### config.mk
export PLATFORM = asap7
export DESIGN_NAME = line_buffer_ctrl
export DESIGN_NICKNAME = d
export VERILOG_FILES = /design/src/rtl/sobel_pkg.sv /design/src/rtl/line_buffer_ctrl_pos_counter.sv /design/src/rtl/line_buffer_ctrl.sv
export SDC_FILE = /design/constraint.sdc
export NUM_CORES = 1
export LEC_CHECK = 0
export ABC_AREA = 1
export BUFFER_PORTS_ARGS = -buffer_cell BUFx2_ASAP7_75t_R
export CAP_MARGIN = 20
export CORE_UTILIZATION = 50
export CORNER = BC
export CTS_BUF_LIST = BUFx4_ASAP7_75t_R
export DETAILED_ROUTE_END_ITERATION = 6
export HOLD_SLACK_MARGIN = 8.0
export PLACE_DENSITY = 0.76
export SYNTH_ARGS = -nofsm -noshare
export SYNTH_HDL_FRONTEND = slang
export SYNTH_HIERARCHICAL = 1
export SYNTH_MINIMUM_KEEP_SIZE = 0
export SYNTH_SLANG_ARGS = --single-unit
### constraint.sdc
# times in ps, capacitances in fF
create_clock -name clk -period 280 [get_ports clk]
set_clock_uncertainty 5 [all_clocks]
set_input_delay 42 -clock clk [delete_from_list [all_inputs] [get_ports clk]]
set_output_delay 42 -clock clk [all_outputs]
set_load 2 [all_outputs]
### src/rtl/sobel_pkg.sv
// Shared definitions for the Sobel front end.
//   lb_state_e  : sequencing state of line_buffer_ctrl
//   DEF_WIDTH   : default active pixels per line
//   DEF_HEIGHT  : default active lines per frame
//   cnt_width() : bits needed to hold a count of 0..n
package sobel_pkg;

  typedef enum logic [1:0] {
    ST_IDLE   = 2'd0,
    ST_ACTIVE = 2'd1,
    ST_FLUSH  = 2'd2
  } lb_state_e;

  localparam int DEF_WIDTH  = 10;
  localparam int DEF_HEIGHT = 5;

  function automatic int cnt_width(input int n);
    return (n < 2) ? 1 : $clog2(n + 1);
  endfunction

endpackage

### src/rtl/line_buffer_ctrl_pos_counter.sv
// pos_counter: raster position counter (column wraps at WIDTH, row counts up).
// Ports:
//   clk_i   : clock, rising edge
//   rst_ni  : synchronous reset, active-low
//   clr_i   : return to position 0; with inc_i the counted item becomes
//             position 0, so the counter lands on position 1
//   inc_i   : advance one position
//   col_o   : current column
//   row_o   : current row (not wrapped; may run past LAST_ROW)
//   term_o  : current position is (LAST_ROW, WIDTH-1)
module pos_counter #(
  parameter int WIDTH    = 10,
  parameter int LAST_ROW = 4,
  parameter int CW       = 10,
  parameter int RW       = 10
) (
  input  logic          clk_i,
  input  logic          rst_ni,
  input  logic          clr_i,
  input  logic          inc_i,
  output logic [CW-1:0] col_o,
  output logic [RW-1:0] row_o,
  output logic          term_o
);

  localparam logic [CW-1:0] COL_LAST = CW'(WIDTH - 1);
  localparam logic [RW-1:0] ROW_LAST = RW'(LAST_ROW);

  logic [CW-1:0] col_q, col_d;
  logic [RW-1:0] row_q, row_d;

  always_comb begin
    col_d = col_q;
    row_d = row_q;
    if (clr_i) begin
      col_d = inc_i ? CW'(1) : '0;
      row_d = '0;
    end else if (inc_i) begin
      if (col_q == COL_LAST) begin
        col_d = '0;
        row_d = row_q + 1'b1;
      end else begin
        col_d = col_q + 1'b1;
      end
    end
  end

  always_ff @(posedge clk_i) begin
    if (!rst_ni) begin
      col_q <= '0;
      row_q <= '0;
    end else begin
      col_q <= col_d;
      row_q <= row_d;
    end
  end

  assign col_o  = col_q;
  assign row_o  = row_q;
  assign term_o = (col_q == COL_LAST) && (row_q == ROW_LAST);

endmodule

### src/rtl/line_buffer_ctrl.sv
// line_buffer_ctrl: sequencer for the 3x3 line buffer feeding the Sobel kernel.
// Tracks vsync/de, drives the buffer shift/pad controls, appends WIDTH+1 pad
// shifts at end of frame so the last row drains, and tags each valid window
// centre with its position and the image borders it touches.
// Ports:
//   clk, rst (sync, active-low)      : clock / reset
//   vsync, hsync, de                 : input video timing (hsync monitored only)
//   lb_shift, lb_pad                 : combinational line-buffer controls
//   win_valid, win_col, win_row      : registered window-centre qualifier/position
//   bord_top/bot/left/right          : registered border flags of the centre
//   frame_done                       : registered pulse with the last centre
//   err                              : registered one-cycle timing-violation pulse
module line_buffer_ctrl
  import sobel_pkg::*;
#(
  parameter int WIDTH  = DEF_WIDTH,
  parameter int HEIGHT = DEF_HEIGHT,
  parameter int CW     = 10,
  parameter int RW     = 10
) (
  input  logic          clk,
  input  logic          rst,
  input  logic          vsync,
  input  logic          hsync,
  input  logic          de,
  output logic          lb_shift,
  output logic          lb_pad,
  output logic          win_valid,
  output logic [CW-1:0] win_col,
  output logic [RW-1:0] win_row,
  output logic          bord_top,
  output logic          bord_bot,
  output logic          bord_left,
  output logic          bord_right,
  output logic          frame_done,
  output logic          err
);

  localparam int              RUN_W    = cnt_width(WIDTH) + 1;
  localparam logic [RUN_W-1:0] RUN_LINE = RUN_W'(WIDTH);
  localparam logic [CW-1:0]   COL_LAST = CW'(WIDTH - 1);
  localparam logic [RW-1:0]   ROW_LAST = RW'(HEIGHT - 1);

  lb_state_e        state_q;
  logic [RUN_W-1:0] run_q, run_d;

  logic          win_valid_q, frame_done_q, err_q;
  logic [CW-1:0] win_col_q;
  logic [RW-1:0] win_row_q;
  logic          top_q, bot_q, left_q, right_q;

  logic [CW-1:0] in_col, c_col;
  logic [RW-1:0] in_row, c_row;
  logic          in_term, c_term;

  logic vs_abort, acc_cyc, flush_cyc, cnt_clr, past_lag, produce;
  logic run_bad, err_d;

  logic unused_hsync;
  assign unused_hsync = hsync;

  function automatic logic [RUN_W-1:0] sat_inc(input logic [RUN_W-1:0] v);
    return (&v) ? v : v + 1'b1;
  endfunction

  // vsync outside IDLE restarts the frame in the same cycle, so a coincident
  // de pixel is accepted as pixel 0 of the new frame rather than padded.
  assign vs_abort  = vsync && (state_q != ST_IDLE);
  assign acc_cyc   = (state_q == ST_ACTIVE) || vs_abort;
  assign flush_cyc = (state_q == ST_FLUSH) && !vsync;

  assign lb_shift = (acc_cyc && de) || flush_cyc;
  assign lb_pad   = flush_cyc;

  // Counters sit at 0 throughout IDLE so the next frame starts clean.
  assign cnt_clr = vs_abort || (state_q == ST_IDLE);

  // Shifted item index >= WIDTH+1: the window centre is a real pixel.
  assign past_lag = (in_row > RW'(1)) || ((in_row == RW'(1)) && (in_col != '0));
  assign produce  = lb_shift && !vs_abort && past_lag;

  pos_counter #(
    .WIDTH(WIDTH), .LAST_ROW(HEIGHT - 1), .CW(CW), .RW(RW)
  ) u_in_pos (
    .clk_i (clk),
    .rst_ni(rst),
    .clr_i (cnt_clr),
    .inc_i (lb_shift),
    .col_o (in_col),
    .row_o (in_row),
    .term_o(in_term)
  );

  pos_counter #(
    .WIDTH(WIDTH), .LAST_ROW(HEIGHT - 1), .CW(CW), .RW(RW)
  ) u_ctr_pos (
    .clk_i (clk),
    .rst_ni(rst),
    .clr_i (cnt_clr),
    .inc_i (produce),
    .col_o (c_col),
    .row_o (c_row),
    .term_o(c_term)
  );

  // Run length of de accepted as frame pixels; de seen in FLUSH or IDLE
  // neither extends nor starts a run.
  always_comb begin
    run_d = run_q;
    if (!de) begin
      run_d = '0;
    end else if (vs_abort) begin
      run_d = RUN_W'(1);
    end else if (acc_cyc) begin
      run_d = sat_inc(run_q);
    end
  end

  assign run_bad = !de && (run_q != '0) && (run_q != RUN_LINE);
  assign err_d   = vs_abort || (flush_cyc && de) || run_bad;

  always_ff @(posedge clk) begin
    if (!rst) begin
      state_q      <= ST_IDLE;
      run_q        <= '0;
      win_valid_q  <= 1'b0;
      frame_done_q <= 1'b0;
      err_q        <= 1'b0;
      win_col_q    <= '0;
      win_row_q    <= '0;
      top_q        <= 1'b0;
      bot_q        <= 1'b0;
      left_q       <= 1'b0;
      right_q      <= 1'b0;
    end else begin
      run_q        <= run_d;
      err_q        <= err_d;
      win_valid_q  <= produce;
      frame_done_q <= produce && c_term;
      if (produce) begin
        win_col_q <= c_col;
        win_row_q <= c_row;
        top_q     <= (c_row == '0);
        bot_q     <= (c_row == ROW_LAST);
        left_q    <= (c_col == '0);
        right_q   <= (c_col == COL_LAST);
      end
      case (state_q)
        ST_IDLE: begin
          if (vsync) state_q <= ST_ACTIVE;
        end
        ST_ACTIVE: begin
          if (!vsync && de && in_term) state_q <= ST_FLUSH;
        end
        ST_FLUSH: begin
          // The last pad shift is the one that produces the final centre.
          if (vsync)       state_q <= ST_ACTIVE;
          else if (c_term) state_q <= ST_IDLE;
        end
        default: state_q <= ST_IDLE;
      endcase
    end
  end

  assign win_valid  = win_valid_q;
  assign win_col    = win_col_q;
  assign win_row    = win_row_q;
  assign bord_top   = top_q;
  assign bord_bot   = bot_q;
  assign bord_left  = left_q;
  assign bord_right = right_q;
  assign frame_done = frame_done_q;
  assign err        = err_q;

endmodule

==> metrics.log, run 1 <==
[metrics] cell area after layout: 74.0 µm²
[metrics] Area contributors post-synth: DFFHQNx1_ASAP7_75t_R 31%, NOR2x1_ASAP7_75t_R 11%, OAI21x1_ASAP7_75t_R 8.8%, AOI21x1_ASAP7_75t_R 6.2%, NAND2x1_ASAP7_75t_R 5.8%
[metrics] global route total overflow: 0
[metrics] post-synth top area share: 31.2%
[metrics] Worst EP arrival: 216 ps
[metrics] P per Cell Area: around 9300 nW/µm²
[metrics] beginning of the worst register-to-register path: u_in_pos/col_o[0]$_SDFFE_PN0P_
[metrics] first-pass iteration count of the detailed router: 3
[metrics] post-CTS resize count: 0
[metrics] first-iteration detailed-routing DRC count: 42
[metrics] number of rows in the core area: 43
[metrics] register area share after synthesis: 31.2%
[metrics] post-CTS setup buffers: 0
[metrics] ordered list of cells on the worst path: INVx2 > NOR2x1 > OAI21x1 > NAND2x1 > BUFx3 > BUFx2
[metrics] Setup Total Neg Slack: 0 ps
[metrics] largest area contributor in the netlist: DFFHQNx1_ASAP7_75t_R
[metrics] H-tree depth: 3
[metrics] Via density: between 6 and 7
[metrics] max-capacitance violation count: 0
[metrics] part of the total power dissipated in the clock network: 36.0%
[metrics] shortest clock period the worst path allows after layout: 263 ps
[metrics] y dimension of the die: 13.8 µm
[metrics] Critical Path End: lb_shift
[metrics] normalized max-slew margin: roughly 70%
[metrics] number of global-route vias before repair: 4186
[metrics] largest fanout on the critical path: 6
[metrics] startpoint types: flop
[metrics] number of gates on the worst path with buffers counted: 6
[metrics] layer with the highest usage: M2
[metrics] Sw Share: roughly a quarter
[metrics] proportion of power drawn by flip-flops and latches: between 50% and 60%
[metrics] DIE AREA: 189 µm²
[metrics] core region area: about 140 µm²
[metrics] post-synthesis cell count: 547
[metrics] Buffers on Ports: 32
[metrics] GR Util All Layers: 7.47%
[metrics] antenna diode count: 0
[metrics] count of buffering cells on the critical path with inverters included: 3
[metrics] hold_buf cts: 0
[metrics] static leakage power: 46.9 nW
[metrics] origin of the worst setup path: state_q[1]$_SDFFE_PN0P_
[metrics] Slowest Stage Delay on Critical Path: approximately 59 ps
[metrics] global-route M3 utilization: between 15 and 20%
[metrics] Skew-Pair Late Insertion Delay: 47 ps
[metrics] Antenna Violating Nets Remaining: 0
[metrics] run status: finished, final reports clean
[metrics] clock tree from TritonCTS: done
[metrics] wire length of the first global-routing pass: 1870 µm
[metrics] worst endpoint required time: about 230 ps
[metrics] distinct cell type count of the synthesized netlist: 34
[metrics] worst reg-to-reg setup slack: 29 ps
[metrics] Critical Path End Type: output port
[metrics] mapped cell area: around 70 µm²
[metrics] worst reg2reg path depth: 10
[metrics] instance area after placement: 72.5 µm²
[metrics] Max Transition Viols Final: 0
[metrics] die width: 13.8 µm
[metrics] Ports: 34
[metrics] initial cell density of the core: 50.9%
[metrics] peak supply drop: 0.00364 V
[metrics] number of warning messages in the yosys log: 34
[metrics] via count: 4140
[metrics] GR M2 Demand/Resource: 16.1%
[metrics] net count after synthesis: 552
[metrics] M4 Use GR: under 10%
[metrics] type of the setup path with the least slack: flop to output port
[metrics] final wirelength: 1090 µm
[metrics] part of the total power dissipated in combinational logic: 5.9%
[metrics] detail-routed net length per standard cell: 1.61 µm
[metrics] maximum number of buffers from clock root to sink: 2
[metrics] maximum frequency from static timing analysis: 3800 MHz
[metrics] Int Pwr: between 500 and 600 µW
[metrics] final hold violations: 0
[metrics] share of post-route cells with drive strength above 1: between 20% and 30%
[metrics] path class of the lowest-slack min-delay path: input pin to flop
[metrics] number of buffers created by CTS: 9
[metrics] gpl congestion: 0.543
[metrics] maximum number of pins on one net before global-route repair: 29
[metrics] Syn Area/Cell: between 0.1 and 0.15 µm²
[metrics] number of flip-flops and latches in the synthesized netlist: between 70 and 80
[metrics] start point of the worst min-delay path: rst
[metrics] clock transition at the register clock pins on the worst setup and hold paths after CTS: 18 ps
[metrics] crit share post-route: 93.9%
[metrics] sinks on the clock net: 74
[metrics] Top Family by Delay on Critical Path: flip-flops
[metrics] clock tree root buffer cell: BUFx4_ASAP7_75t_R
[metrics] unrepaired setup endpoints after global routing: no
[metrics] DR DRC count: 0
[metrics] area added between synthesis and finish: 6.98%
[metrics] Worst Tran Pin Value: 90.9 ps
[metrics] final net count: 587
[metrics] number of endpoints failing setup at the final stage: 0
[metrics] destination of the worst register-to-register timing path: u_ctr_pos/col_o[1]$_SDFFE_PN0P_
[metrics] Switching Power: between 150 and 200 µW
[metrics] cell type of the slowest stage on the worst timing path: DFFHQNx1_ASAP7_75t_R
[metrics] dpl hpwl: 840 µm
cell families after synthesis:
kind of cell / synth area share (%)
xor gates and xnor gates: 5.33
and+or+nand+nor: 34.9
buffers and inverters: 10.1
DFF: 31.2
AOI/OAI and AO/OA: 18.5
worst min-delay path by stage:
stage | to | slack [ps] | cells after the start
6_report | win_col[7]$_SDFFE_PN0P_ | 17 | 3
3_3_place_gp | win_row[4]$_SDFFE_PN0P_ | 42 | 3
5_1_grt | win_col[7]$_SDFFE_PN0P_ | 15 | 3
4_1_cts | win_col[8]$_SDFFE_PN0P_ | 15 | 3
2_1_floorplan | u_in_pos/row_o[5]$_SDFFE_PP0P_ | 44 | 3
3_5_place_dp | win_row[7]$_SDFFE_PN0P_ | 42 | 3
routing by layer:
metal	wire [µm]	up-vias
M1	-	1766
M2	437	2229
M3	559	111
M4	51	34
M5	36	0
M6	0	0
M7	0	-
worst register-to-register path: cells and delay by family (launching register included):
| family | cells | stage delay [ps] |
|---|---|---|
| AND/OR/NAND/NOR | 4 | 73 |
| flip-flops | 1 | 52 |
| AO/OA/AOI/OAI | 3 | 49 |
| buffers and inverters | 2 | 39 |
| XOR/XNOR | 1 | 25 |
final cells by class:
class                           instances  area [µm²]
Sequential cell                        74        21.6
Multi-Input combinational cell        359        40.6
Clock buffer                           12        1.22
Clock inverter                          4       0.248
Timing Repair Buffer                   39        2.95
Tap cell                               86        2.51
Fill cell                             718        62.0
Inverter                               99        4.87
synth_stat cells:
master / number
AND2x2_ASAP7_75t_R: 6
AND2x4_ASAP7_75t_R: 5
AND3x1_ASAP7_75t_R: 19
AND3x4_ASAP7_75t_R: 1
AO21x1_ASAP7_75t_R: 10
AOI211x1_ASAP7_75t_R: 2
AOI21x1_ASAP7_75t_R: 37
BUFx12f_ASAP7_75t_R: 2
BUFx2_ASAP7_75t_R: 2
BUFx3_ASAP7_75t_R: 3
BUFx6f_ASAP7_75t_R: 8
DFFHQNx1_ASAP7_75t_R: 74
INVx1_ASAP7_75t_R: 75
INVx2_ASAP7_75t_R: 17
INVx3_ASAP7_75t_R: 3
INVx4_ASAP7_75t_R: 2
INVx5_ASAP7_75t_R: 2
NAND2x1_ASAP7_75t_R: 46
NAND2x2_ASAP7_75t_R: 13
NAND3x1_ASAP7_75t_R: 8
NAND3x2_ASAP7_75t_R: 2
NOR2x1_ASAP7_75t_R: 85
NOR2x2_ASAP7_75t_R: 20
NOR3x1_ASAP7_75t_R: 4
NOR3x2_ASAP7_75t_R: 4
OA211x2_ASAP7_75t_R: 7
OA21x2_ASAP7_75t_R: 4
OAI21x1_ASAP7_75t_R: 52
OR2x2_ASAP7_75t_R: 4
OR3x1_ASAP7_75t_R: 3
OR4x1_ASAP7_75t_R: 2
OR5x1_ASAP7_75t_R: 2
XNOR2x2_ASAP7_75t_R: 1
XOR2x2_ASAP7_75t_R: 22
placed cells by master (no fill, tap or decap), types with 8 or more instances in the layout:
cell / Yosys / layout
AND3x1_ASAP7_75t_R: 19 / 19
AO21x1_ASAP7_75t_R: 10 / 10
AOI21x1_ASAP7_75t_R: 37 / 37
BUFx2_ASAP7_75t_R: 2 / 32
BUFx4_ASAP7_75t_R: 0 / 12
DFFHQNx1_ASAP7_75t_R: 74 / 74
INVx1_ASAP7_75t_R: 75 / 75
INVx2_ASAP7_75t_R: 17 / 20
NAND2x1_ASAP7_75t_R: 46 / 46
NAND2x2_ASAP7_75t_R: 13 / 13
NAND3x1_ASAP7_75t_R: 8 / 8
NOR2x1_ASAP7_75t_R: 85 / 85
NOR2x2_ASAP7_75t_R: 20 / 20
OAI21x1_ASAP7_75t_R: 52 / 52
XOR2x2_ASAP7_75t_R: 22 / 22
per-stage QoR:
step | hold slack [ps] | total power, mW | setup WS, ps | cells | utilization, %
finish | 16.6 | 0.690 | 17.1 | 673 | 54.4
CTS | 15.1 | 0.694 | 15.3 | 673 | 54.4
global placement | 41.7 | 0.456 | 28.2 | 657 | 53.3
floorplan | 44.0 | 0.451 | 15.8 | 547 | -
global route | 15.3 | 0.707 | 6.15 | 673 | 54.4
detailed placement | 42.1 | 0.457 | 26.4 | 657 | 53.3
power by group through the flow:
stage / Combinational [mW] / Sequential (mW) / Clock (mW)
floorplan: 0.0359 / 0.416 / 0
global placement: 0.0404 / 0.416 / 0
detailed placement: 0.0410 / 0.416 / 0
CTS: 0.0411 / 0.401 / 0.252
global route: 0.0428 / 0.400 / 0.264
finish: 0.0409 / 0.401 / 0.248
flip-flops by register name, indices dropped and copies added (netlist names), 2 cells and up:
signal and count:
state_q 2, u_in_pos/row_o 10, u_ctr_pos/col_o 10, run_q 5, u_in_pos/col_o 10, win_row 10, win_col 10, u_ctr_pos/row_o 10
Note: power is estimated with default switching activity, not from simulation.
==> run 2: changes to the inputs <==
- CORE_ASPECT_RATIO: default -> 0.7
==> metrics.log, run 2 (synthesized netlist as in run 1, its figures left out) <==
[metrics] wire length of the first global-routing pass: 1880 µm
[metrics] Post-Route Utilization: 54.4%
[metrics] Int Pwr: 504 µW
[metrics] Filler cells: 696
[metrics] overall power after layout: 675 µW
[metrics] Top Family by Delay on Critical Path: flip-flops
[metrics] DIE AREA: 190 µm²
[metrics] die width: between 15 and 20 µm
[metrics] worst reg-to-reg setup slack: 39 ps
[metrics] final net count: 592
[metrics] ordered list of cells on the worst path: INVx2 > NOR2x1 > OAI21x1 > NAND2x1 > BUFx2
[metrics] Max Transition Viols Final: 0
[metrics] crit share post-route: 92.3%
[metrics] initial cell density of the core: between 50% and 60%
[metrics] run status: finished, final reports clean
[metrics] maximum number of buffers from clock root to sink: 2
[metrics] P per Cell Area: 9130 nW/µm²
[metrics] most used cells in the layout excluding fill and tap cells: 85 x NOR2x1_ASAP7_75t_R, 75 x INVx1_ASAP7_75t_R, 74 x DFFHQNx1_ASAP7_75t_R
[metrics] area added between synthesis and finish: 6.89%
[metrics] instance area after placement: 72.7 µm²
[metrics] global route total overflow: 0
[metrics] worst endpoint required time: 233 ps
[metrics] dpl hpwl: about 870 µm
[metrics] count of buffering cells on the critical path with inverters included: 2
[metrics] shortest clock period the worst path allows after layout: ~260 ps
[metrics] Worst EP arrival: 211 ps
[metrics] proportion of power drawn by flip-flops and latches: 59.4%
[metrics] number of global-route vias before repair: around 4200
[metrics] Skew-Pair Late Insertion Delay: 48 ps
[metrics] static leakage power: 47.6 nW
[metrics] Antenna Violating Nets Remaining: 0
[metrics] first-iteration detailed-routing DRC count: 83
[metrics] final wirelength: about 1100 µm
[metrics] antenna diode count: 0
[metrics] Buffers on Ports: 32
[metrics] GR Util All Layers: under 10%
[metrics] startpoint types: flop
[metrics] y dimension of the die: around 12 µm
[metrics] H-tree depth: 3
[metrics] Via density: 6.34
[metrics] maximum frequency from static timing analysis: a little under 4000 MHz
[metrics] number of endpoints failing setup at the final stage: 0
[metrics] path class of the lowest-slack min-delay path: input pin to flop
[metrics] Worst Tran Pin Value: between 70 and 80 ps
[metrics] cell area after layout: 73.9 µm²
[metrics] clock transition at the register clock pins on the worst setup and hold paths after CTS: 18 ps
[metrics] number of rows in the core area: 36
[metrics] via count: 4188
[metrics] peak supply drop: 0.00249 V
[metrics] clock tree from TritonCTS: done
[metrics] sinks on the clock net: 74
[metrics] post-CTS resize count: 0
[metrics] unrepaired setup endpoints after global routing: no
[metrics] cell type of the slowest stage on the worst timing path: DFFHQNx1_ASAP7_75t_R
[metrics] Slowest Stage Delay on Critical Path: 59 ps
[metrics] detail-routed net length per standard cell: 1.65 µm
[metrics] share of post-route cells with drive strength above 1: 28.9%
[metrics] post-CTS setup buffers: 0
[metrics] first-pass iteration count of the detailed router: 3
[metrics] gpl congestion: 0.551
[metrics] number of buffers created by CTS: 9
[metrics] Sw Share: 25.3%
[metrics] type of the setup path with the least slack: flop to output port
[metrics] Switching Power: 171 µW
[metrics] final worst hold slack: about 20 ps
[metrics] clock tree root buffer cell: BUFx4_ASAP7_75t_R
[metrics] leading cell type in the layout, fill and taps excluded: NOR2x1_ASAP7_75t_R
[metrics] part of the total power dissipated in the clock network: about 34%
[metrics] max-capacitance violation count: 0
[metrics] normalized max-slew margin: 77.9%
[metrics] part of the total power dissipated in combinational logic: 6.2%
[metrics] DR DRC count: 0
[metrics] maximum number of pins on one net before global-route repair: 18
[metrics] final hold violations: 0
[metrics] Ports: 34
[metrics] core region area: around 140 µm²
[metrics] Setup Total Neg Slack: 0 ps
[metrics] hold_buf cts: 0
[metrics] largest fanout on the critical path: 6
[metrics] Critical Path End Type: output port
## run 2: metal layers
metal | track usage (%) | wire length [µm] | vias up | part of all wire (%)
M1 | - | - | 1775 | -
M2 | 17.6 | 478 | 2259 | 44
M3 | 14.8 | 522 | 123 | 48
M4 | 2.23 | 60 | 31 | 5.5
M5 | 2.55 | 31 | 0 | 2.8
M6 | 0 | 0 | 0 | 0
M7 | 0 | 0 | - | 0
## run 2: final timing paths
kind / from / to / cells past startpoint
worst min-delay path: vsync / state_q[0]$_SDFFE_PN0P_ / 4
worst max register to register: state_q[1]$_SDFFE_PN0P_ / u_in_pos/col_o[1]$_SDFFE_PN0P_ / 9
worst min register to register: win_col[4]$_SDFFE_PN0P_ / win_col[4]$_SDFFE_PN0P_ / 3
worst max-delay path: state_q[1]$_SDFFE_PN0P_ / lb_shift / 5
## run 2: power groups by stage
| stage | Sequential [mW] | Clock [mW] | Combinational [mW] |
|---|---|---|---|
| detailed placement | 0.416 | 0 | 0.0422 |
| CTS | 0.401 | 0.236 | 0.0423 |
| global placement | 0.416 | 0 | 0.0416 |
| finish | 0.401 | 0.232 | 0.0421 |
| global route | 0.401 | 0.247 | 0.0440 |
| floorplan | 0.416 | 0 | 0.0359 |
## run 2: layout make-up
| cell class | count | area, µm² | area share, % |
|---|---|---|---|
| Multi-Input combinational cell | 359 | 40.6 | 54.9 |
| Timing Repair Buffer | 44 | 3.50 | 4.73 |
| Inverter | 99 | 4.87 | 6.59 |
| Clock inverter | 3 | 0.248 | 0.335 |
| Tap cell | 72 | 2.10 | 2.84 |
| Clock buffer | 10 | 1.02 | 1.38 |
| Sequential cell | 74 | 21.6 | 29.2 |
## run 2: worst register-to-register path, stage delays in order, from the launching register on
cell	delay (ps)
DFFHQNx1_ASAP7_75t_R	59
INVx2_ASAP7_75t_R	20
NOR2x1_ASAP7_75t_R	17
OAI21x1_ASAP7_75t_R	19
NAND2x1_ASAP7_75t_R	24
INVx4_ASAP7_75t_R	16
NAND2x2_ASAP7_75t_R	14
NAND2x1_ASAP7_75t_R	14
XOR2x2_ASAP7_75t_R	26
OA211x2_ASAP7_75t_R	19
## run 2: through the flow
step	setup slack [ps]	cells
2_1_floorplan	15.8	547
4_1_cts	21.3	661
3_5_place_dp	38.1	648
5_1_grt	11.7	661
6_report	21.7	661
3_3_place_gp	40.3	648
==> run 3: changes to the inputs <==
- ABC_AREA: 1 -> 0
- CORE_MARGIN: default -> 0.5
- SKIP_CTS_REPAIR_TIMING: default -> 1
==> metrics.log, run 3 <==
[metrics] run status: finished, final reports clean
[metrics] number of flip-flops and latches in the synthesized netlist: 74
[metrics] max-capacitance violation count: 0
[metrics] detail-routed net length per standard cell: 1.75 µm
[metrics] Via density: 7.33
[metrics] Buffers on Ports: 32
[metrics] ys async rst share: 0%
[metrics] DIE AREA: ~130 µm²
[metrics] Ports: 34
[metrics] worst endpoint required time: approximately 310 ps
[metrics] net count after synthesis: 447
[metrics] clock tree root buffer cell: BUFx4_ASAP7_75t_R
[metrics] Worst Tran Pin Value: 69.4 ps
[metrics] count of cells along the worst hold path: 3
[metrics] Max Transition Viols Final: 0
[metrics] global route total overflow: 0
[metrics] largest fanout on the critical path: 15
[metrics] GR Util All Layers: under 10%
[metrics] first-iteration detailed-routing DRC count: 84
[metrics] post-synthesis cell count: 442
[metrics] worst reg2reg path depth: 9
[metrics] distinct cell type count of the synthesized netlist: 36
[metrics] gpl congestion: 0.599
[metrics] Antenna Violating Nets Remaining: 0
[metrics] number of warning messages in the yosys log: 34
[metrics] die width: 13.6 µm
[metrics] mapped cell area: ~55 µm²
[metrics] leading cell type in the layout, fill and taps excluded: INVx1_ASAP7_75t_R
[metrics] Critical Path End Type: flop
[metrics] most used cells in the layout excluding fill and tap cells: 87 x INVx1_ASAP7_75t_R, 73 x DFFHQNx1_ASAP7_75t_R, 33 x BUFx2_ASAP7_75t_R
[metrics] Area contributors post-synth: DFFHQNx1_ASAP7_75t_R 39%, INVx1_ASAP7_75t_R 6.9%, OA211x2_ASAP7_75t_R 5.3%, OR4x1_ASAP7_75t_R 5.2%, AND3x1_ASAP7_75t_R 4.0%
[metrics] antenna diode count: 0
[metrics] P per Cell Area: approximately 11000 nW/µm²
[metrics] worst hold path endpoint: run_q[0]$_SDFFE_PN0P_
[metrics] initial cell density of the core: 51.1%
[metrics] maximum frequency from static timing analysis: 3840 MHz
[metrics] Setup Total Neg Slack: 0 ps
[metrics] dpl hpwl: 707 µm
[metrics] clock tree from TritonCTS: done
[metrics] start point of the worst min-delay path: de
[metrics] startpoint types: flop
[metrics] sinks on the clock net: 74
[metrics] Syn Area/Cell: between 0.1 and 0.15 µm²
[metrics] destination of the worst register-to-register timing path: u_ctr_pos/row_o[0]$_SDFFE_PP0P_
[metrics] final hold violations: 0
[metrics] Worst EP arrival: 294 ps
[metrics] DR DRC count: 0
[metrics] y dimension of the die: 9.80 µm
[metrics] register area share after synthesis: 39.0%
[metrics] Synth Flop Type: DFFHQNx1_ASAP7_75t_R
[metrics] core region area: roughly 110 µm²
[metrics] normalized max-slew margin: slightly below 80%
[metrics] maximum number of pins on one net before global-route repair: 29
[metrics] H-tree depth: 3
[metrics] most frequently used cell type in the post-synthesis netlist: INVx1_ASAP7_75t_R
[metrics] post-synth top area share: approximately two fifths
[metrics] static leakage power: 42.0 nW
[metrics] overall power after layout: 678 µW
[metrics] first-pass iteration count of the detailed router: 4
[metrics] worst reg-to-reg setup slack: 20 ps
[metrics] beginning of the worst register-to-register path: u_in_pos/row_o[3]$_SDFFE_PP0P_
[metrics] via count: 4060
[metrics] final net count: just under 500
[metrics] share of post-route cells with drive strength above 1: about a third
[metrics] final wirelength: slightly below 1000 µm
[metrics] number of endpoints failing setup at the final stage: 0
[metrics] peak supply drop: 0.00267 V
[metrics] maximum number of buffers from clock root to sink: 2
[metrics] largest area contributor in the netlist: DFFHQNx1_ASAP7_75t_R
[metrics] number of buffers created by CTS: 9
[metrics] type of the setup path with the least slack: flop to flop
[metrics] top cell types by occurrence after synthesis: 87 x INVx1_ASAP7_75t_R, 74 x DFFHQNx1_ASAP7_75t_R, 28 x OR4x1_ASAP7_75t_R, 25 x AND3x1_ASAP7_75t_R, 25 x OA211x2_ASAP7_75t_R
[metrics] crit share post-route: 93.0%
[metrics] clock transition at the register clock pins on the worst setup and hold paths after CTS: 19 ps
[metrics] path class of the lowest-slack min-delay path: input pin to flop
[metrics] unrepaired setup endpoints after global routing: no
[metrics] shortest clock period the worst path allows after layout: 260 ps
[metrics] number of global-route vias before repair: 3421
[metrics] Skew-Pair Late Insertion Delay: 48 ps
[metrics] wire length of the first global-routing pass: 1580 µm
[metrics] area added between synthesis and finish: 9.99%
[metrics] number of rows in the core area: 32
-- run 3: worst max-delay path by stage --
stage | from | end | slack, ps | cells past startpoint
after floorplan | u_in_pos/row_o[4]$_SDFFE_PP0P_ | u_ctr_pos/row_o[0]$_SDFFE_PP0P_ | 0.1 | 10
after global placement | vsync | u_ctr_pos/row_o[2]$_SDFFE_PP0P_ | 15 | 9
after detailed placement | vsync | u_ctr_pos/row_o[2]$_SDFFE_PP0P_ | 14 | 9
after CTS | u_in_pos/row_o[3]$_SDFFE_PP0P_ | u_ctr_pos/row_o[0]$_SDFFE_PP0P_ | 22 | 9
after global routing | u_in_pos/row_o[3]$_SDFFE_PP0P_ | u_ctr_pos/row_o[0]$_SDFFE_PP0P_ | 12 | 9
final | u_in_pos/row_o[3]$_SDFFE_PP0P_ | u_ctr_pos/row_o[0]$_SDFFE_PP0P_ | 20 | 9
-- run 3: kinds of logic (layout without fill, tap and decap cells) --
kind of cell	Yosys count	count (layout)	synth area share [%]
AND/OR/NAND/NOR	180	180	32.6
buffers and inverters	104	152	10.1
flip-flops	74	74	39.0
AO/OA/AOI/OAI	73	73	15.2
XOR/XNOR	11	11	3.19
-- run 3: metal layers --
| layer | routed length (µm) | track usage [%] | part of all wire (%) | vias up |
|---|---|---|---|---|
| M3 | 408 | 14.7 | 42 | 248 |
| M2 | 447 | 25.2 | 46 | 2173 |
| M4 | 94 | 2.87 | 9.7 | 29 |
| M1 | - | - | - | 1610 |
| M6 | 0 | 0 | 0 | 0 |
| M7 | 0 | 0 | 0 | - |
| M5 | 17 | 2.27 | 1.8 | 0 |
-- run 3: worst max-delay path: stages, from the launching register on --
cell                  delay, ps
DFFHQNx1_ASAP7_75t_R         45
INVx1_ASAP7_75t_R            15
OR4x1_ASAP7_75t_R            29
OR4x1_ASAP7_75t_R            29
OAI22x1_ASAP7_75t_R          19
INVx4_ASAP7_75t_R            15
AND5x1_ASAP7_75t_R           30
NAND3x2_ASAP7_75t_R          24
XNOR2x2_ASAP7_75t_R          29
NOR2x1_ASAP7_75t_R            7
-- run 3: metrics by stage --
step / utilization (%) / hold WS, ps / cell area (µm²) / instances / setup WS, ps
floorplan: - / 32.4 / 55.5 / 442 / 0.106
finish: 56.2 / 14.9 / 60.9 / 554 / 19.6
global route: 56.2 / 12.7 / 60.9 / 554 / 12.1
global placement: 54.7 / 34.0 / 59.3 / 537 / 14.6
detailed placement: 54.7 / 34.3 / 59.3 / 537 / 14.1
CTS: 56.2 / 7.82 / 60.8 / 553 / 21.7
-- run 3: area by class of cell --
type | count | area [µm²]
inverters | 90 | 4.01
multi-input cells | 264 | 28.3
flip-flops and latches | 74 | 21.6
fillers | 547 | 47.4
repair buffers | 46 | 3.54
clock inverters | 6 | 0.510
clock buffers | 10 | 1.02
well taps | 64 | 1.87
-- run 3: power by group --
part	total, mW	switching [mW]	internal [mW]
clock	0.253	0.154	0.0989
sequential	0.399	0.00107	0.397
combinational	0.0267	0.0178	0.00881
total	0.678	0.173	0.505
